### src/rtl/weight_stream_ctrl_if.sv
// Valid/ready weight stream from the weight sequencer to the neuron MAC.
// The master drives valid/data/last and the slave drives ready.
interface weight_stream_ctrl_if #(
    parameter int DATA_W = 16
);
    logic              w_valid;
    logic              w_ready;
    logic [DATA_W-1:0] w_data;
    logic              w_last;

    modport master (
        output w_valid,
        output w_data,
        output w_last,
        input  w_ready
    );

    modport slave (
        input  w_valid,
        input  w_data,
        input  w_last,
        output w_ready
    );
endinterface

### src/rtl/weight_stream_ctrl.sv
// Reads one neuron's weight ROM in address order and streams the words through a 2-entry FIFO.
// Optional WSC_BASE_OFFSET_EN adds base_addr_i, latched at start, added to every read address.
module weight_stream_ctrl #(
    parameter int NUM_WEIGHTS = 784,
    parameter int ADDR_W      = 10,
    parameter int DATA_W      = 16
) (
    input  logic                clk,
    input  logic                rst,
    input  logic                start_i,
    output logic                busy_o,
    output logic                done_o,
    output logic                mem_ren_o,
    output logic [ADDR_W:0]     mem_raddr_o,
    input  logic [DATA_W-1:0]   mem_rdata_i,
`ifdef WSC_BASE_OFFSET_EN
    input  logic [ADDR_W:0]     base_addr_i,
`endif
    weight_stream_ctrl_if.master w_if
);

    localparam logic [ADDR_W:0] LAST_IDX = (ADDR_W+1)'(NUM_WEIGHTS - 1);
    localparam logic [ADDR_W:0] IDX_ONE  = (ADDR_W+1)'(1);

    typedef enum logic [1:0] {
        S_IDLE  = 2'd0,
        S_FETCH = 2'd1,
        S_DRAIN = 2'd2
    } state_e;

    state_e              state_q;
    logic                busy_q;
    logic                done_q;
    logic [ADDR_W:0]     idx_q;
    logic [ADDR_W:0]     raddr_q;
    logic                inflight_q;
    logic                inflight_last_q;
`ifdef WSC_BASE_OFFSET_EN
    logic [ADDR_W:0]     base_q;
`endif

    // FIFO: entry 0 is the head presented on the stream, entry 1 is behind it.
    logic                v0_q;
    logic                v1_q;
    logic [DATA_W-1:0]   d0_q;
    logic [DATA_W-1:0]   d1_q;
    logic                l0_q;
    logic                l1_q;

    logic                pop_s;
    logic [1:0]          occ_s;
    logic [2:0]          pending_s;
    logic                issue_s;
    logic                is_last_issue_s;
    logic [ADDR_W:0]     issue_addr_s;

    // Issue decision: words held plus the one in flight, minus the one leaving now, must stay below 2.
    always_comb begin
        pop_s           = v0_q & w_if.w_ready;
        occ_s           = {1'b0, v0_q} + {1'b0, v1_q};
        pending_s       = {1'b0, occ_s} + {2'b00, inflight_q} - {2'b00, pop_s};
        is_last_issue_s = (idx_q == LAST_IDX);
`ifdef WSC_BASE_OFFSET_EN
        issue_addr_s    = base_q + idx_q;
`else
        issue_addr_s    = idx_q;
`endif
        if (state_q == S_FETCH) begin
            issue_s = (pending_s < 3'd2);
        end else begin
            issue_s = 1'b0;
        end
    end

    // Output drive; the address holds the last issued value between reads.
    always_comb begin
        mem_ren_o   = issue_s;
        busy_o      = busy_q;
        done_o      = done_q;
        w_if.w_valid = v0_q;
        w_if.w_data  = d0_q;
        w_if.w_last  = l0_q;
        if (issue_s) begin
            mem_raddr_o = issue_addr_s;
        end else begin
            mem_raddr_o = raddr_q;
        end
    end

    // Pass sequencer: read index, in-flight tracking and busy/done flags.
    always_ff @(posedge clk) begin
        if (rst) begin
            state_q         <= S_IDLE;
            busy_q          <= 1'b0;
            done_q          <= 1'b0;
            idx_q           <= '0;
            raddr_q         <= '0;
            inflight_q      <= 1'b0;
            inflight_last_q <= 1'b0;
`ifdef WSC_BASE_OFFSET_EN
            base_q          <= '0;
`endif
        end else begin
            done_q          <= 1'b0;
            inflight_q      <= issue_s;
            inflight_last_q <= issue_s & is_last_issue_s;
            if (issue_s) begin
                raddr_q <= issue_addr_s;
                idx_q   <= idx_q + IDX_ONE;
            end
            case (state_q)
                S_IDLE: begin
                    if (start_i) begin
                        state_q <= S_FETCH;
                        busy_q  <= 1'b1;
                        idx_q   <= '0;
`ifdef WSC_BASE_OFFSET_EN
                        base_q  <= base_addr_i;
`endif
                    end
                end
                S_FETCH: begin
                    if (issue_s && is_last_issue_s) begin
                        state_q <= S_DRAIN;
                    end
                end
                S_DRAIN: begin
                    if (pop_s && l0_q) begin
                        state_q <= S_IDLE;
                        busy_q  <= 1'b0;
                        done_q  <= 1'b1;
                    end
                end
                default: begin
                    state_q <= S_IDLE;
                    busy_q  <= 1'b0;
                end
            endcase
        end
    end

    // Two-entry FIFO: push is the ROM return of last cycle's read, pop is the stream handshake.
    always_ff @(posedge clk) begin
        if (rst) begin
            v0_q <= 1'b0;
            v1_q <= 1'b0;
            d0_q <= '0;
            d1_q <= '0;
            l0_q <= 1'b0;
            l1_q <= 1'b0;
        end else begin
            case ({inflight_q, pop_s})
                2'b01: begin
                    v0_q <= v1_q;
                    d0_q <= d1_q;
                    l0_q <= v1_q & l1_q;
                    v1_q <= 1'b0;
                    l1_q <= 1'b0;
                end
                2'b10: begin
                    if (!v0_q) begin
                        v0_q <= 1'b1;
                        d0_q <= mem_rdata_i;
                        l0_q <= inflight_last_q;
                    end else begin
                        v1_q <= 1'b1;
                        d1_q <= mem_rdata_i;
                        l1_q <= inflight_last_q;
                    end
                end
                2'b11: begin
                    if (v1_q) begin
                        d0_q <= d1_q;
                        l0_q <= l1_q;
                        d1_q <= mem_rdata_i;
                        l1_q <= inflight_last_q;
                    end else begin
                        d0_q <= mem_rdata_i;
                        l0_q <= inflight_last_q;
                    end
                end
                default: begin
                    v0_q <= v0_q;
                    v1_q <= v1_q;
                end
            endcase
        end
    end

endmodule

### src/flat_wrapper.sv
// flat-port wrapper written by rule: the top's interface ports become plain ports
module weight_stream_ctrl_flat 
#(
    parameter int NUM_WEIGHTS = 784,
    parameter int ADDR_W      = 10,
    parameter int DATA_W      = 16
)
  (clk, rst, start_i, busy_o, done_o, mem_ren_o, mem_raddr_o, mem_rdata_i, w_if_w_valid, w_if_w_data, w_if_w_last, w_if_w_ready);
  weight_stream_ctrl_if #(.DATA_W(DATA_W)) w_if_i ();
  input  logic clk;
  input  logic rst;
  input  logic start_i;
  output logic busy_o;
  output logic done_o;
  output logic mem_ren_o;
  output logic [ADDR_W:0] mem_raddr_o;
  input  logic [DATA_W-1:0] mem_rdata_i;
  output wire logic [$bits(w_if_i.w_valid)-1:0] w_if_w_valid;
  output wire logic [$bits(w_if_i.w_data)-1:0] w_if_w_data;
  output wire logic [$bits(w_if_i.w_last)-1:0] w_if_w_last;
  input wire logic [$bits(w_if_i.w_ready)-1:0] w_if_w_ready;
  assign w_if_w_valid = w_if_i.w_valid;
  assign w_if_w_data = w_if_i.w_data;
  assign w_if_w_last = w_if_i.w_last;
  assign w_if_i.w_ready = w_if_w_ready;
  weight_stream_ctrl #(.NUM_WEIGHTS(NUM_WEIGHTS), .ADDR_W(ADDR_W), .DATA_W(DATA_W)) u_core (.clk(clk), .rst(rst), .start_i(start_i), .busy_o(busy_o), .done_o(done_o), .mem_ren_o(mem_ren_o), .mem_raddr_o(mem_raddr_o), .mem_rdata_i(mem_rdata_i), .w_if(w_if_i));
endmodule
### config.mk
export PLATFORM = asap7
export DESIGN_NAME = weight_stream_ctrl_flat
export DESIGN_NICKNAME = d
export VERILOG_FILES = /design/src/rtl/weight_stream_ctrl_if.sv /design/src/rtl/weight_stream_ctrl.sv /design/src/flat_wrapper.sv
export SDC_FILE = /design/constraint.sdc
export NUM_CORES = 1
export LEC_CHECK = 0
export CORE_MARGIN = 1
export CORE_UTILIZATION = 40
export CORNER = BC
export DETAILED_ROUTE_END_ITERATION = 10
export DONT_BUFFER_PORTS = 1
export GPL_ROUTABILITY_DRIVEN = 0
export GPL_TIMING_DRIVEN = 0
export HOLD_SLACK_MARGIN = 10.0
export PLACE_DENSITY = 0.63
export SYNTH_ARGS = -nofsm -noshare
export SYNTH_HDL_FRONTEND = slang
export SYNTH_SLANG_ARGS = --single-unit
### constraint.sdc
# times in ps, capacitances in fF
create_clock -name clk -period 280 [get_ports clk]
set_input_delay 28 -clock clk [delete_from_list [all_inputs] [get_ports clk]]
set_output_delay 28 -clock clk [all_outputs]
set_load 0.5 [all_outputs]
# After elaboration in Yosys (flattened, before gate mapping)

Cells that the tools add are included.

Add/subtract/negate cells: 4
Order comparisons: 1
Equal/unequal tests: 12
Mux-type cells: 28
Bitwise logic cells: 5
Reductions and logical operators: 13

Operators with widths:

| cell                                                                 | count |
|---|---|
| 16-bit two-way mux                                                   | 4 |
| 16-bit one-hot mux with 3 select lines                               | 1 |
| 11-bit two-way mux                                                   | 4 |
| 16-bit one-hot mux with 2 select lines                               | 1 |
| 3-bit AND reduction                                                  | 4 |
| 11-bit by 1-bit adder with 11-bit output, second input constant      | 1 |
| 11-bit by 10-bit == test with 1-bit output, second input constant    | 1 |
| 1-bit two-way mux                                                    | 9 |
| 1-bit one-hot mux with 3 select lines                                | 3 |
| 2-bit == test, second input constant                                 | 3 |
| 2-bit two-way mux                                                    | 3 |
| 2-bit by 1-bit != test with 1-bit output, second input constant      | 3 |
| 2-bit != test, second input constant                                 | 3 |
| 2-bit one-hot mux with 3 select lines                                | 1 |
| 2-bit by 1-bit == test with 1-bit output, second input constant      | 2 |
| 1-bit one-hot mux with 2 select lines                                | 2 |
| 2-bit AND reduction                                                  | 2 |
| 2-bit nonzero test                                                   | 2 |
| 2-bit by 1-bit adder with 3-bit output                               | 1 |
| 1-bit AND                                                            | 3 |
| 3-bit by 2-bit < comparator with 1-bit output, second input constant | 1 |
| 3-bit nonzero test                                                   | 1 |
| 3-bit by 1-bit subtractor with 3-bit output                          | 1 |
| 1-bit by 1-bit adder with 2-bit output                               | 1 |
| other kinds (4)                                                      | 6 |

Flip-flop bits (word level): 64
Bits of input ports: 20
Output and inout port bits: 32
Word-level logic and storage cells: 76

# Depth between registers and ports, before layout

Gate-level depths: netlist (run 1).

Word-level depth: 8
Gate-level depth with buffers: 6
Mapped depth without buffers: 5

# Worst setup path before layout (run 1)

OpenSTA, ideal clock, no wires.

Path kind: reg-to-reg
Start point: register u_core.state_q[1]
End point: register u_core.idx_q[5]
Library setup time: 15.0 ps
Arrival: 174.8 ps
Data required time: 265.0 ps
Setup slack: 90.2 ps
Stages on the path, launching flop included: 6
Buffers on the path: 0
Period minus slack after synthesis: 189.8 ps
Cell sequence: DFFHQNx1 -> INVx1 -> OR3x2 -> OR4x1 -> XOR2x2 -> AND2x2

Longest elaborated chain between the ends: 5
Elaborated cells on any way between the ends: 6
Classes of those cells: eq/ne (1); mux (4); reduce/logical (1)

RTL lines:

| what                                     | line                      | RTL |
|---|---|---|
| start, declared                          | weight_stream_ctrl.sv:31  | `state_e state_q;` |
| start signal, assigned                   | weight_stream_ctrl.sv:93  | `state_q <= S_IDLE;` |
| start signal, assigned                   | weight_stream_ctrl.sv:114 | `state_q <= S_FETCH;` |
| start signal, assigned                   | weight_stream_ctrl.sv:124 | `state_q <= S_DRAIN;` |
| 2-bit by 1-bit == test with 1-bit output | weight_stream_ctrl.sv:68  | `if (state_q == S_FETCH) begin` |
| 1-bit two-way mux                        | weight_stream_ctrl.sv:68  |  |
| 11-bit two-way mux                       | weight_stream_ctrl.sv:107 | `if (issue_s) begin` |
| 11-bit two-way mux                       | weight_stream_ctrl.sv:113 | `if (start_i) begin` |
| 11-bit two-way mux (*)                   | weight_stream_ctrl.sv:111 | `case (state_q)` |
| end signal, assigned                     | weight_stream_ctrl.sv:109 | `idx_q <= idx_q + IDX_ONE;` |
| end, declared                            | weight_stream_ctrl.sv:34  | `logic [ADDR_W:0] idx_q;` |

Every way passes the cells marked *; elsewhere a longest branch is shown, timed or not.
A chain may end at the register's enable or synchronous reset.

# Worst setup path in the final report (run 1)

Start point: register u_core.v1_q
End point: output port mem_raddr_o[4]

Longest elaborated chain between the ends: 6

RTL lines:

| what                                          | line                      | RTL |
|---|---|---|
| start, declared                               | weight_stream_ctrl.sv:44  | `logic v1_q;` |
| start signal, assigned                        | weight_stream_ctrl.sv:184 | `v1_q <= v1_q;` |
| 1-bit by 1-bit adder with 2-bit output        | weight_stream_ctrl.sv:60  | `occ_s = {1'b0, v0_q} + {1'b0, v1_q};` |
| 2-bit by 1-bit adder with 3-bit output        | weight_stream_ctrl.sv:61  | `pending_s = {1'b0, occ_s} + {2'b00, inflight_q} - {2'b00, pop_s};` |
| 3-bit by 1-bit subtractor with 3-bit output   | weight_stream_ctrl.sv:61  |  |
| 3-bit by 2-bit < comparator with 1-bit output | weight_stream_ctrl.sv:69  | `issue_s = (pending_s < 3'd2);` |
| 1-bit two-way mux                             | weight_stream_ctrl.sv:68  |  |
| 11-bit two-way mux                            | -                         |  |
| end, declared                                 | flat_wrapper.sv:16        | `output logic [ADDR_W:0] mem_raddr_o;` |

No other way between the ends.

==> results by stage, run 1 <==
Pwr:
- The share of total power consumed by net switching is 25.98%.
- The portion of total power attributed to the clock network is 30.8%.
- The cell internal power dissipation is 0.4890 mW.
- For this design the total switching power over the nets is 0.1716 mW.
- The worst-case IR drop observed on VDD is 5.051 mV.
- Registers are responsible for 55.6% of the overall power.
- The leakage power is slightly above 30 nW.
- The total power of the final layout is 0.6606 mW.
- The power density over cell area is 13680 nW/um2.
- The part of the power in combinational logic is about 14%.

Place:
- The number of input and output port buffers inserted is 0.
- The wire-length estimate of the detail-placed layout is 555.3 um.
- Including well taps, the total number of placed cells is 394.

Worst setup path:
- The family with the most delay on the worst path is flip-flops.
- In this run the worst path has a maximum fanout of 10.
- The cell type of the slowest stage on the worst timing path is DFFHQNx1_ASAP7_75t_R.
- The required time reported for the critical path endpoint is 252 ps.
- The reg-to-reg startpoint is u_core.v1_q.
- In this run the critical register-to-register path is captured at u_core.d1_q[1].
- The internal reg-to-reg setup slack is roughly 75 ps.
- The critical path is of the register to output port type.
- Data on the critical path arrives at its endpoint at 208 ps.
- The number of cells on the worst reg-to-reg path is 7.
- The startpoint type of the worst setup path is a register.
- The worst setup path is captured at an output port.
- The number of buffers and inverters on the critical path is 1.
- Walking the worst path, the cells encountered are OR3x1 -> AO21x2 -> NAND2x1 -> BUFx3 -> AOI21x1.
- The highest cell delay on the worst timing path is roughly 52 ps.

Cells and area:
- The non-filler instance count after layout is 445.
- The share of post-route cells with drive strength above 1 is 43.67%.
- The layout-stage area growth over the synthesis result is 14.53%.
- Fill cells in the final layout number 523.
- In the final design database the tool counted a little under 400 nets.
- The area taken by flip-flops and latches is 18.66 um2.
- In the final layout, the multi-input gates occupy roughly 21 um2.
- The antenna cell count is 0.

Drt:
- The post-detailed-route DRC marker count is 0.
- The first detailed-routing pass took 4 iterations.
- The via density per instance is 6.515.
- Summing over every cut layer, the via total after detailed routing is 2899.
- Dividing the detail-routed wire length by the instance count gives between 1.5 and 2 um.
- The number of nets still failing antenna checks after routing is 0.
- The detailed router finished its first iteration with 64 violations.
- The routed design has 806 um of wire.

Logic synthesis:
- The mapped netlist covers 42.15 um2.
- For this run, the leading register cell type out of synthesis is DFFHQNx1_ASAP7_75t_R.
- The share of async-settable or async-resettable flops after synthesis is 0%.
- Synthesis instantiated 28 different standard cells from the library.
- Counting flops and latches in the post-synthesis netlist gives 64.
- The sequential share of the synthesized area is 44.28%.
- For this run, the number of Yosys warnings is 1.
- The most common cell in the synthesized netlist is DFFHQNx1_ASAP7_75t_R.
- By area the synthesized netlist is led by DFFHQNx1_ASAP7_75t_R 44%, OA211x2_ASAP7_75t_R 11%, NAND2x1_ASAP7_75t_R 7.9%.
- The number of nets in the synthesized netlist is 340.
- The biggest area contributor in the post-synthesis netlist is DFFHQNx1_ASAP7_75t_R.
- By count the netlist is led by 64 x DFFHQNx1_ASAP7_75t_R, 38 x NAND2x1_ASAP7_75t_R, 38 x OA211x2_ASAP7_75t_R.
- In this run the biggest area consumer among cell types represents 44.28% of the synthesized area.
- The average instance in the mapped netlist occupies 0.1317 um2.
- The post-synthesis cell count is 320.

STA:
- The worst setup skew after layout is approximately 3.7 ps.
- The minimum clock period is 235.6 ps.
- The total count of max-transition violations in the final report is 0.
- For the pin with the worst max-slew slack, the measured transition is 45.83 ps.
- The normalized max-slew margin is between 80 and 90%.
- Setup repair after global routing left no endpoint under its margin.
- The count of endpoints failing hold in the final timing report is 0.
- The ratio of final minimum period to clock period is 84.13%.
- The setup TNS is 0 ps.
- The achievable frequency is 4245 MHz.
- Hold is met by 13.70 ps.
- Setup violations remaining at the end of the flow were counted as 0.

Clock network:
- The clock tree root driver cell is BUFx2_ASAP7_75t_R.
- The clock drives 64 sinks.
- At the later pin of the worst-skew pair, clock insertion delay measures 45 ps.
- Clock tree synthesis inserted a total of 9 buffers.
- The number of resized instances in the post-cts repair step is 0.
- After clock tree synthesis, the clock-pin slew on the worst setup and hold paths is between 20 and 25 ps.
- The number of setup buffers added after CTS is 0.
- TritonCTS built the clock tree.
- The clock passes through at most 2 buffers.
- CTS built an H-tree with a depth of 3.

Run status:
- The run finished with clean final reports.

Global route:
- Global routing used 6.769% of the available tracks.
- The via count of the first global-routing pass was ~2800.
- The total overflow left after global routing is 0.
- The pin count of the biggest net entering global routing is 11.
- The first global-routing pass estimated around 1300 um of wire.

Floorplan:
- In this run the horizontal extent of the chip is 12.27 um.
- The die covers around 150 um2.
- The area of the placeable core is 102.0 um2.
- Measured along the y axis, the die boundary spans 12.27 um.
- The I/O pin count is 52.
- In this run the core area contains 37 standard-cell rows.
- The initial utilization of the core area, before any placement, comes to 41.34%.

Hold path:
- The cell depth of the worst min-delay path is 3.
- The startpoint of the tightest hold check path is w_if_w_ready.
- The worst hold path belongs to the class input port to register.
- The worst min-delay path endpoint is u_core.done_o.

Job:
- The tool flagged a number of max-cap violations equal to 0.
## registers in the layout (all words and copies together), names as in the netlist
register / flops
u_core.raddr_q: 11
u_core.d1_q: 16
u_core.idx_q: 11
u_core.w_if.w_last: 1
u_core.w_if.w_data: 16
u_core.done_o: 1
u_core.v1_q: 1
u_core.busy_o: 1
u_core.inflight_last_q: 1
u_core.state_q: 2
u_core.w_if.w_valid: 1
u_core.inflight_q: 1
u_core.l1_q: 1
## how the worst max path moves through the flow
stage	endpoint	startpoint	depth (start not counted)
after global placement	u_core.idx_q[5]	u_core.state_q[1]	5
after global routing	mem_raddr_o[7]	u_core.v1_q	5
final	mem_raddr_o[4]	u_core.v1_q	5
after CTS	mem_raddr_o[8]	u_core.v1_q	5
after detailed placement	u_core.idx_q[5]	u_core.state_q[1]	5
after floorplan	u_core.idx_q[5]	u_core.state_q[1]	5
## power groups by stage
stage / Clock (mW) / Sequential [mW] / Combinational [mW]
floorplan: 0 / 0.381 / 0.0712
global placement: 0 / 0.381 / 0.0801
detailed placement: 0 / 0.381 / 0.0805
CTS: 0.207 / 0.368 / 0.0907
global route: 0.217 / 0.368 / 0.0946
finish: 0.203 / 0.368 / 0.0897
## cell families after synthesis
kind of cell / Yosys count / synth area share [%]
buffers and inverters: 52 / 7.056
AO/OA/AOI/OAI: 84 / 22.69
AND/OR/NAND/NOR: 117 / 24.84
flip-flops: 64 / 44.28
XOR/XNOR: 3 / 1.141
## per-stage QoR
| stage | utilization, % | setup slack [ps] | instance area (um2) |
|---|---|---|---|
| after floorplan | - | 90.17 | 42.15 |
| after global placement | 43.46 | 81.45 | 44.31 |
| after detailed placement | 43.46 | 80.59 | 44.31 |
| after CTS | 47.35 | 43.54 | 48.27 |
| after global routing | 47.35 | 33.52 | 48.27 |
| final | 47.35 | 44.43 | 48.27 |
## final cells by class
| cell class | instances | share of cell area (%) |
|---|---|---|
| Inverter | 32 | 2.930 |
| Clock buffer | 13 | 2.477 |
| Sequential cell | 64 | 38.66 |
| Buffer | 20 | 3.232 |
| Multi-Input combinational cell | 204 | 42.49 |
| Timing Repair Buffer | 38 | 5.738 |
| Tap cell | 74 | 4.470 |
## cells in the final DEF (no fill, tap or decap), drive strengths merged
| cell | n |
|---|---|
| AO32 | 1 |
| NAND2 | 38 |
| OR4 | 3 |
| INV | 32 |
| AND4 | 3 |
| AOI21 | 16 |
| AO21 | 6 |
| OR2 | 3 |
| BUF | 71 |
| AND2 | 22 |
| DFFHQN | 64 |
| OA211 | 38 |
| AO31 | 1 |
| OR3 | 7 |
| NOR3 | 1 |
| OAI21 | 4 |
| AND5 | 1 |
| OA21 | 17 |
| AND3 | 20 |
| OAI22 | 1 |
| XOR2 | 3 |
| NOR2 | 19 |
## what timing repair did
item | 4_1_cts | 5_1_grt
endpoints found under the hold margin | 40 | 0
endpoints found under the setup margin | 0 | 0
hold buffers | 38 | 0
## worst min-delay path, cell delays in order
cell                delay (ps)
BUFx2_ASAP7_75t_R           13
AND3x1_ASAP7_75t_R          16
AND4x1_ASAP7_75t_R          14
## layer usage
layer | vias up | wire (um) | GRT usage (%) | share of wire, %
M2 | 1545 | 327 | 15.15 | 41
M6 | 0 | 0 | 0 | 0
M7 | - | 0 | 0 | 0
M4 | 41 | 63 | 2.632 | 7.8
M3 | 138 | 384 | 13.07 | 48
M1 | 1175 | - | - | -
M5 | 0 | 31 | 2.336 | 3.8
Power figures use the tool's default switching activity.
==> inputs of run 2 (changes only) <==
Settings changed: ABC_AREA set to 1, PLACE_DENSITY 0.63 to 0.65.
Clock period 280 ps to 201 ps, I/O delays scaled along.
==> run 2 against run 1 <==
- core utilization increased by 2.2 points
- non-clock buffer count increased by 30
- sequential cell count unchanged
- synthesized area increased by 9.5%
- via count increased by 10%
- largest power group unchanged
- clock-buffer cell count unchanged
- sequential share of layout area decreased by 5.2 points
- worst setup slack got worse by 51 ps
- global-route usage about the same
- worst hold slack got worse by 2.2 ps
- the flow now finishes with violations (negative setup slack)
- total power increased by 68%
==> results by stage, run 2 <==
Drt:
- The sum of M3 wire segment lengths after detailed routing is 443 um (was 384 um).
- The first-pass iteration count of the detailed router is 4 (unchanged).
- The via density per instance is 6.051 (was 6.515).
- The starting DRC count in detailed routing is 27 (was 64).
- The M4 routed wirelength is 59 um (was 63 um).
- The via count is 3189 (was 2899).
- The post-detailed-route DRC marker count is 0 (unchanged).
- The routed wire length came to 872 um (was 806 um).
- The wire length per cell is 1.655 um (was 1.811 um).
- The M2 routed wirelength after detailed routing is 340 um (was 327 um).
- The number of nets still failing antenna checks after routing is 0 (unchanged).

Cells and area:
- Leading cell types in the layout, fill and taps excluded: 67 x BUFx2_ASAP7_75t_R, 64 x DFFHQNx1_ASAP7_75t_R, 54 x NOR2x1_ASAP7_75t_R (was 65 x BUFx2_ASAP7_75t_R, 64 x DFFHQNx1_ASAP7_75t_R, 38 x NAND2x1_ASAP7_75t_R, 38 x OA211x2_ASAP7_75t_R, 31 x INVx1_ASAP7_75t_R).
- The layout-stage area growth over the synthesis result is 20.87% (was 14.53%).
- The non-filler instance count after layout is 527 (was 445).
- The filler cell count in the final layout is 588 (was 523).
- The area taken by flip-flops and latches is 18.66 um2 (unchanged).
- The area occupied by multi-input gates is 23.21 um2 (was 20.51 um2).
- The share of post-route cells with drive strength above 1 was 37.64% (was 43.67%).
- The antenna cell count came to 0 (unchanged).
- The most common cell after layout, fill and taps aside is BUFx2_ASAP7_75t_R (unchanged).
- The area of all placed cells without fillers was 55.81 um2 (was 48.27 um2).
- The number of nets in the layout is 466 (was 389).

Logic synthesis:
- The average instance area after synthesis was 0.1258 um2 (was 0.1317 um2).
- The fraction of post-synthesis cell area in the top cell type by area was 40.42% (was 44.28%).
- The post-synthesis cell count came to 367 (was 320).
- Commonest cells post-synth: 64 x DFFHQNx1_ASAP7_75t_R, 54 x NOR2x1_ASAP7_75t_R, 40 x AO21x1_ASAP7_75t_R (was 64 x DFFHQNx1_ASAP7_75t_R, 38 x NAND2x1_ASAP7_75t_R, 38 x OA211x2_ASAP7_75t_R).
- The distinct cell type count after synthesis is 24 (was 28).
- The share of async-settable or async-resettable flops after synthesis was 0% (unchanged).
- The register bit total from synthesis is 64 (unchanged).
- The sequential share of the synthesized area was 40.42% (was 44.28%).
- The count of yosys warnings during synthesis is 1 (unchanged).
- The most frequent cell after synthesis is DFFHQNx1_ASAP7_75t_R (unchanged).
- Top area cells in the synthesized netlist: DFFHQNx1_ASAP7_75t_R 40%, NOR2x1_ASAP7_75t_R 10%, AO21x1_ASAP7_75t_R 7.6% (was DFFHQNx1_ASAP7_75t_R 44%, OA211x2_ASAP7_75t_R 11%, NAND2x1_ASAP7_75t_R 7.9%).
- The number of nets in the synthesized netlist is 387 (was 340).
- The prevailing post-synth register cell is DFFHQNx1_ASAP7_75t_R (unchanged).
- The area of the mapped netlist is 46.18 um2 (was 42.15 um2).
- The biggest area consumer among synthesized cells is DFFHQNx1_ASAP7_75t_R (unchanged).

Clock network:
- The clock edge transition at the registers on the reported setup and hold paths is 16 ps (was 21 ps).
- The clock insertion delay at the later pin of the skew report is 47 ps (was 45 ps).
- The clock tree root driver cell is BUFx4_ASAP7_75t_R (was BUFx2_ASAP7_75t_R).
- The maximum level of the CTS H-tree is 3 (unchanged).
- The TritonCTS clock tree is built (unchanged).
- The CTS buffer count was 9 (unchanged).
- The clock sink count was 64 (unchanged).
- The maximum root-to-sink buffer count is 2 (unchanged).

Floorplan:
- The number of placement rows was 39 (was 37).
- The overall die area is 162.4 um2 (was 150.4 um2).
- The I/O pin count is 52 (unchanged).
- The area of the placeable core is 112.6 um2 (was 102.0 um2).
- The die span in x is 12.74 um (was 12.27 um).
- The starting density of the core came to 41.01% (was 41.34%).
- The height of the chip is 12.74 um (was 12.27 um).

STA:
- The normalized max-slew margin is 81.88% (was 85.68%).
- The setup TNS is -56.03 ps (was 0 ps).
- The final worst slack is -6.349 ps (was 44.43 ps).
- The worst path in the final design needs a cycle of 207.3 ps, including I/O delays and setup.
- The count of endpoints failing hold in the final timing report is 0 (unchanged).
- The total count of max-transition violations in the final report is 0 (unchanged).
- RSZ-0062 raised after global routing: yes (was no).
- The worst setup skew after layout is 3.243 ps (was 3.698 ps).
- The number of setup violations in the final report is 11 (was 0).
- The achievable frequency is 4823 MHz.
- The transition time of the tightest slew-check pin is 57.97 ps (was 45.83 ps).
- Of the available clock period, the critical path in the final layout requires 103.2%.

Hold path:
- The cell depth of the worst min-delay path is 5 (was 3).
- The worst min-delay path endpoint is u_core.w_if.w_data[15] (was u_core.done_o).
- The type of the worst min-delay path was input port to register (unchanged).
- The startpoint of the tightest hold check path is mem_rdata_i[15] (was w_if_w_ready).

Pwr:
- The power density over cell area was 19830 nW/um2 (was 13680 nW/um2).
- The total power of the final layout is 1.107 mW (was 0.6606 mW).
- The sequential group share of total power came to 46.9% (was 55.6%).
- The leakage power is 35.48 nW (was 30.43 nW).
- The maximum vdd drop came to 7.893 mV (was 5.051 mV).
- The portion of total power attributed to the clock network is 36.9% (was 30.8%).
- The share of total power consumed by net switching is 25.18% (was 25.98%).
- The part of the power in combinational logic is 16.2% (was 13.6%).
- The cell internal power dissipation is 0.8280 mW (was 0.4890 mW).
- The power spent charging and discharging nets came to 0.2787 mW (was 0.1716 mW).

Worst setup path:
- The critical path class is register to output port (unchanged).
- The reg-to-reg startpoint was u_core.w_if.w_valid (was u_core.v1_q).
- The required time reported for the critical path endpoint came to 181 ps (was 252 ps).
- The worst reg-to-reg path cell count is 9 (was 7).
- The startpoint type of the worst setup path is a register (unchanged).
- The endpoint type of the worst setup path is an output port (unchanged).
- The internal reg-to-reg setup slack is 8 ps (was 75 ps).
- The terminus of the critical flop-to-flop path is u_core.w_if.w_data[8] (was u_core.d1_q[1]).
- The start point of the critical path was u_core.inflight_q (was u_core.v1_q).
- The arrival time of data at the critical path endpoint is 187 ps (was 208 ps).
- The maximum net fanout on the critical path is 6 (was 10).

Place:
- The placed instance area is 48.45 um2 (was 44.31 um2).
- The number of input and output port buffers inserted came to 0 (unchanged).
- The worst setup slack after placement is 21.26 ps (was 80.59 ps).
- The estimated wirelength of the detail-placed design is 609.8 um (was 555.3 um).
- The cell count after placement is 445 (was 394).

Job:
- The max capacitance violation total was 0 (unchanged).

Global route:
- The leftover overflow at the end of global routing is 0 (unchanged).
- The via count of the first global-routing pass is 3135 (was 2814).
- The pin count of the biggest net entering global routing is 11 (unchanged).
- The global-route total usage across every layer came to 6.745% (was 6.769%).
- The first-pass GRT wire length is 1417 um (was 1303 um).

Run status:
- Status: finished with violations (was complete, no violations).
- The final reports fail on negative setup slack.
## run 2: cell count changes after synthesis, sizes merged, moves of 12 or more
cell   previous run  this run
OA211            38         0
NAND2            38        26
AO21              6        40
OA21             17        31
INV              32        47
NOR2             19        55
AOI21            16        28
## run 2: worst max path at each step
stage | end | slack, ps | cells after the start
after floorplan | u_core.d1_q[11] | 33 | 8
final | mem_raddr_o[8] | -6 | 6
after global routing | mem_raddr_o[1] | -13 | 6
after detailed placement | u_core.w_if.w_data[9] | 21 | 7
after global placement | u_core.raddr_q[8] | 22 | 7
after CTS | mem_raddr_o[6] | -8 | 6
## run 2: layer usage
layer  track usage, %  share of wire (%)  vias up
M7                  0                  0        -
M6                  0                  0        0
M5              2.232                3.3        0
M4              2.186                6.8       46
M3              14.33                 51      133
M2              14.08                 39     1682
M1                  -                  -     1328
## run 2: cells by family (layout without fill, tap and decap cells)
| family | Yosys count | after routing | share of synthesized area (%) |
|---|---|---|---|
| buf+inv | 67 | 149 | 9.694 |
| simple gates | 127 | 127 | 25.64 |
| xor+xnor | 1 | 1 | 0.3473 |
| compound gates | 108 | 108 | 23.90 |
| flops | 64 | 64 | 40.42 |
## run 2: power by group through the flow
| stage | clock, mW | combinational [mW] | sequential (mW) |
|---|---|---|---|
| 2_1_floorplan | 0 | 0.127 | 0.535 |
| 3_3_place_gp | 0 | 0.140 | 0.536 |
| 3_5_place_dp | 0 | 0.140 | 0.536 |
| 4_1_cts | 0.412 | 0.176 | 0.519 |
| 5_1_grt | 0.425 | 0.188 | 0.520 |
| 6_report | 0.409 | 0.179 | 0.519 |
## run 2: worst max-delay path, cell delays in order (launching register included)
cell and delay, ps:
DFFHQNx1_ASAP7_75t_R 48, INVx2_ASAP7_75t_R 13, OAI21x1_ASAP7_75t_R 16, NAND2x2_ASAP7_75t_R 17, BUFx6f_ASAP7_75t_R 19, NAND2x1_ASAP7_75t_R 8
OA21x2_ASAP7_75t_R 19
## run 2: timing repair
action                     4_1_cts  5_1_grt
setup endpoints to repair       11       11
setup buffers                    6        3
cloned                           1        0
hold buffers                    58        0
gates resized for setup          6        4
pin swaps                        3        5
hold endpoints to repair        47        0
## run 2: through the flow
step | hold slack (ps) | utilization [%]
3_5_place_dp | 26.19 | 43.03
4_1_cts | 10.72 | 49.18
5_1_grt | 10.11 | 49.57
6_report | 11.49 | 49.57
3_3_place_gp | 25.74 | 43.03
2_1_floorplan | 24.93 | -
## run 2: layout make-up
class	instances	share of cell area, %
plain buffers	20	4.101
clock buffers	13	3.265
clock inverters	1	0.1306
inverters	47	4.049
multi-input cells	236	41.59
flip-flops and latches	64	33.44
well taps	78	4.075
repair buffers	68	9.352
==> inputs of run 3 (changes only) <==
Settings changed: CORE_MARGIN 1 to 0.75, SLEW_MARGIN set to 0.
==> run 3 against run 2 <==
- the flow still finishes with violations (negative setup slack)
- register-to-register slack better by 4 ps
- total power is 4.7% higher
- first-iteration DRC count up 67%
- combinational power hardly changed
- via count decreased by 0.22%
- sequential power about the same
- fmax fell by 1.7%
- non-clock buffer count is 9 higher
- core utilization increased by 0.82 points
- clock-buffer cell count increased by 1
- critical path type unchanged
- largest power group unchanged
==> results by stage, run 3 (same netlist as run 2, synthesis figures left out) <==
Run status:
- Status: finished with violations (unchanged).
- Failing checks: negative setup slack (unchanged).

Place:
- The estimated wirelength of the detail-placed design is 595.2 um (was 609.8 um).
- The placed instance area came to 48.45 um2 (unchanged).
- The number of input and output port buffers inserted is 0 (unchanged).
- The cell count after placement is 445 (unchanged).
- The worst setup slack after placement is 21.42 ps (was 21.26 ps).

STA:
- The normalized max-slew margin is 82.12% (was 81.88%).
- The final worst slack is -10.02 ps (was -6.349 ps).
- RSZ-0062 raised after global routing: yes (unchanged).
- The transition time of the tightest slew-check pin came to 57.20 ps (was 57.97 ps).
- The minimum clock period is 211.0 ps (was 207.3 ps).
- The final-layout worst hold slack is 12.02 ps (was 11.49 ps).
- The total count of max-transition violations in the final report is 0 (unchanged).
- The worst setup skew after layout is 2.512 ps (was 3.243 ps).
- The count of endpoints failing hold in the final timing report came to 0 (unchanged).
- The ratio of final minimum period to clock period is 105.0% (was 103.2%).
- The number of setup violations in the final report is 11 (unchanged).
- The setup TNS was -97.99 ps (was -56.03 ps).
- The achievable frequency is 4739 MHz (was 4823 MHz).

Worst setup path:
- The number of buffers and inverters on the critical path is 2 (unchanged).
- The terminus of the critical flop-to-flop path is u_core.w_if.w_data[10] (was u_core.w_if.w_data[8]).
- CP Cell Sequence: INVx2 -> NAND2x1 -> NOR2x1 -> NAND2x2 -> BUFx6f -> NAND2x1 -> OA21x2 (was INVx2 -> OAI21x1 -> NAND2x2 -> BUFx6f -> NAND2x1 -> OA21x2).
- The internal reg-to-reg setup slack is 12 ps (was 8 ps).
- The required time reported for the critical path endpoint is 181 ps (about the same).
- The reg-to-reg startpoint was u_core.w_if.w_valid (unchanged).
- The highest cell delay on the worst timing path is 48 ps (about the same).
- The maximum net fanout on the critical path was 6 (unchanged).
- The critical path class is register to output port (unchanged).
- Counting stages on the worst path, the most repeated cell is NAND2x1_ASAP7_75t_R.
- The arrival time of data at the critical path endpoint is 191 ps (was 187 ps).
- The cell type of the slowest stage on the worst timing path is DFFHQNx1_ASAP7_75t_R (unchanged).
- The startpoint type of the worst setup path was a register (unchanged).
- The endpoint type of the worst setup path is an output port (unchanged).
- The family with the most delay on the worst path is simple AND/OR/NAND/NOR gates (was flip-flops).
- The worst reg-to-reg path cell count came to 9 (unchanged).

Floorplan:
- The area of the placeable core came to 112.6 um2 (unchanged).
- The die span in x is 12.24 um (was 12.74 um).
- The I/O pin count is 52 (unchanged).
- The starting density of the core is 41.01% (unchanged).
- The overall die area was 149.9 um2 (was 162.4 um2).
- The number of placement rows is 39 (unchanged).
- The height of the chip is 12.24 um (was 12.74 um).

Clock network:
- The maximum root-to-sink buffer count is 2 (unchanged).
- The clock tree root driver cell is BUFx4_ASAP7_75t_R (unchanged).
- The clock insertion delay at the later pin of the skew report came to 46 ps (was 47 ps).
- The clock edge transition at the registers on the reported setup and hold paths was 15 ps (was 16 ps).
- The TritonCTS clock tree was built (unchanged).
- The CTS buffer count was 9 (unchanged).
- The clock sink count is 64 (unchanged).
- The maximum level of the CTS H-tree is 3 (unchanged).

Drt:
- The wire length per cell is 1.593 um (was 1.655 um).
- The number of nets still failing antenna checks after routing came to 0 (unchanged).
- The first-pass iteration count of the detailed router was 2 (was 4).
- The via density per instance is 5.937 (was 6.051).
- The routed wire length is 854 um (was 872 um).
- The via count is 3182 (was 3189).
- The starting DRC count in detailed routing is 45 (was 27).
- The post-detailed-route DRC marker count is 0 (unchanged).

Pwr:
- The maximum vdd drop is 8.442 mV (was 7.893 mV).
- The power density over cell area was 20430 nW/um2 (was 19830 nW/um2).
- The leakage power was 36.46 nW (was 35.48 nW).
- The total power of the final layout was 1.159 mW (was 1.107 mW).

Global route:
- The first-pass GRT wire length was 1410 um (was 1417 um).
- The global-route total usage across every layer was 7.474% (was 6.745%).
- The leftover overflow at the end of global routing is 0 (unchanged).
- The via count of the first global-routing pass is 3149 (was 3135).
- The pin count of the biggest net entering global routing was 11 (unchanged).

Cells and area:
- Leading cell types in the layout, fill and taps excluded: 79 x BUFx2_ASAP7_75t_R, 62 x DFFHQNx1_ASAP7_75t_R, 54 x NOR2x1_ASAP7_75t_R (was 67 x BUFx2_ASAP7_75t_R, 64 x DFFHQNx1_ASAP7_75t_R, 54 x NOR2x1_ASAP7_75t_R).
- The most common cell after layout, fill and taps aside is BUFx2_ASAP7_75t_R (unchanged).
- The area occupied by multi-input gates is 23.21 um2 (unchanged).
- The filler cell count in the final layout is 599 (was 588).
- The number of nets in the layout is 475 (was 466).
- The layout-stage area growth over the synthesis result is 22.86% (was 20.87%).
- The area taken by flip-flops and latches is 18.69 um2 (was 18.66 um2).
- The antenna cell count came to 0 (unchanged).
- The end-of-flow core utilization is 50.39% (was 49.57%).
- The non-filler instance count after layout is 536 (was 527).
- The area of all placed cells without fillers is 56.73 um2 (was 55.81 um2).
- The share of post-route cells with drive strength above 1 came to 39.30% (was 37.64%).

Hold path:
- The cell depth of the worst min-delay path came to 4 (was 5).
- The worst min-delay path endpoint is u_core.v1_q (was u_core.w_if.w_data[15]).
- The startpoint of the tightest hold check path is w_if_w_ready (was mem_rdata_i[15]).
- The type of the worst min-delay path is input port to register (unchanged).

Job:
- The max capacitance violation total is 0 (unchanged).
run 3: cell count changes in the layout (fill, tap and decap cells not counted):
cell / change
BUFx12_ASAP7_75t_R: +2
BUFx2_ASAP7_75t_R: +12
DFFHQNx1_ASAP7_75t_R: -2
INVx3_ASAP7_75t_R: -1
DFFHQNx2_ASAP7_75t_R: +2
BUFx4f_ASAP7_75t_R: -1
BUFx3_ASAP7_75t_R: -3
run 3: tightest hold or removal path, stage by stage:
cell and delay [ps]:
BUFx2_ASAP7_75t_R 12, NOR2x1_ASAP7_75t_R 9, AO21x1_ASAP7_75t_R 15, AND2x2_ASAP7_75t_R 13
run 3: power by group:
part           switching (mW)  internal [mW]
clock network           0.172          0.284
registers              0.0121          0.508
logic                  0.0910         0.0914
run 3: area by class of cell:
| class | count | area share [%] |
|---|---|---|
| well taps | 78 | 4.009 |
| inverters | 47 | 3.984 |
| repair buffers | 77 | 10.28 |
| multi-input cells | 236 | 40.91 |
| clock buffers | 14 | 3.829 |
| plain buffers | 20 | 4.035 |
| flip-flops and latches | 64 | 32.95 |
run 3: repair_timing:
| item | in CTS | in global routing |
|---|---|---|
| endpoints found under the setup margin | 11 | 13 |
| resized for setup | 9 | 4 |
| cloned | 1 | 0 |
| hold buffers | 70 | 0 |
| setup buffers | 2 | 4 |
| hold endpoints to repair | 47 | 0 |
| pin swaps | 4 | 2 |
run 3: how the worst max path moves through the flow:
stage	from	end	slack [ps]	depth (start not counted)
final	u_core.state_q[0]	mem_raddr_o[8]	-10	7
after global routing	u_core.state_q[0]	mem_raddr_o[1]	-18	7
after CTS	u_core.state_q[0]	mem_raddr_o[8]	-14	7
after detailed placement	u_core.w_if.w_valid	u_core.w_if.w_data[9]	21	7
after global placement	u_core.state_q[0]	u_core.raddr_q[6]	22	7
after floorplan	u_core.v1_q	u_core.d1_q[11]	33	8
run 3: per-layer routing:
layer  GRT usage [%]  share of wire (%)  up-vias  routed length (um)
M7                 0                  0        -                   0
M6                 0                  0        0                   0
M5             2.909                4.3        0                  37
M4             2.675                7.3       42                  62
M3             15.50                 50      127                 423
M2             15.32                 39     1667                 331
M1                 -                  -     1346                   -
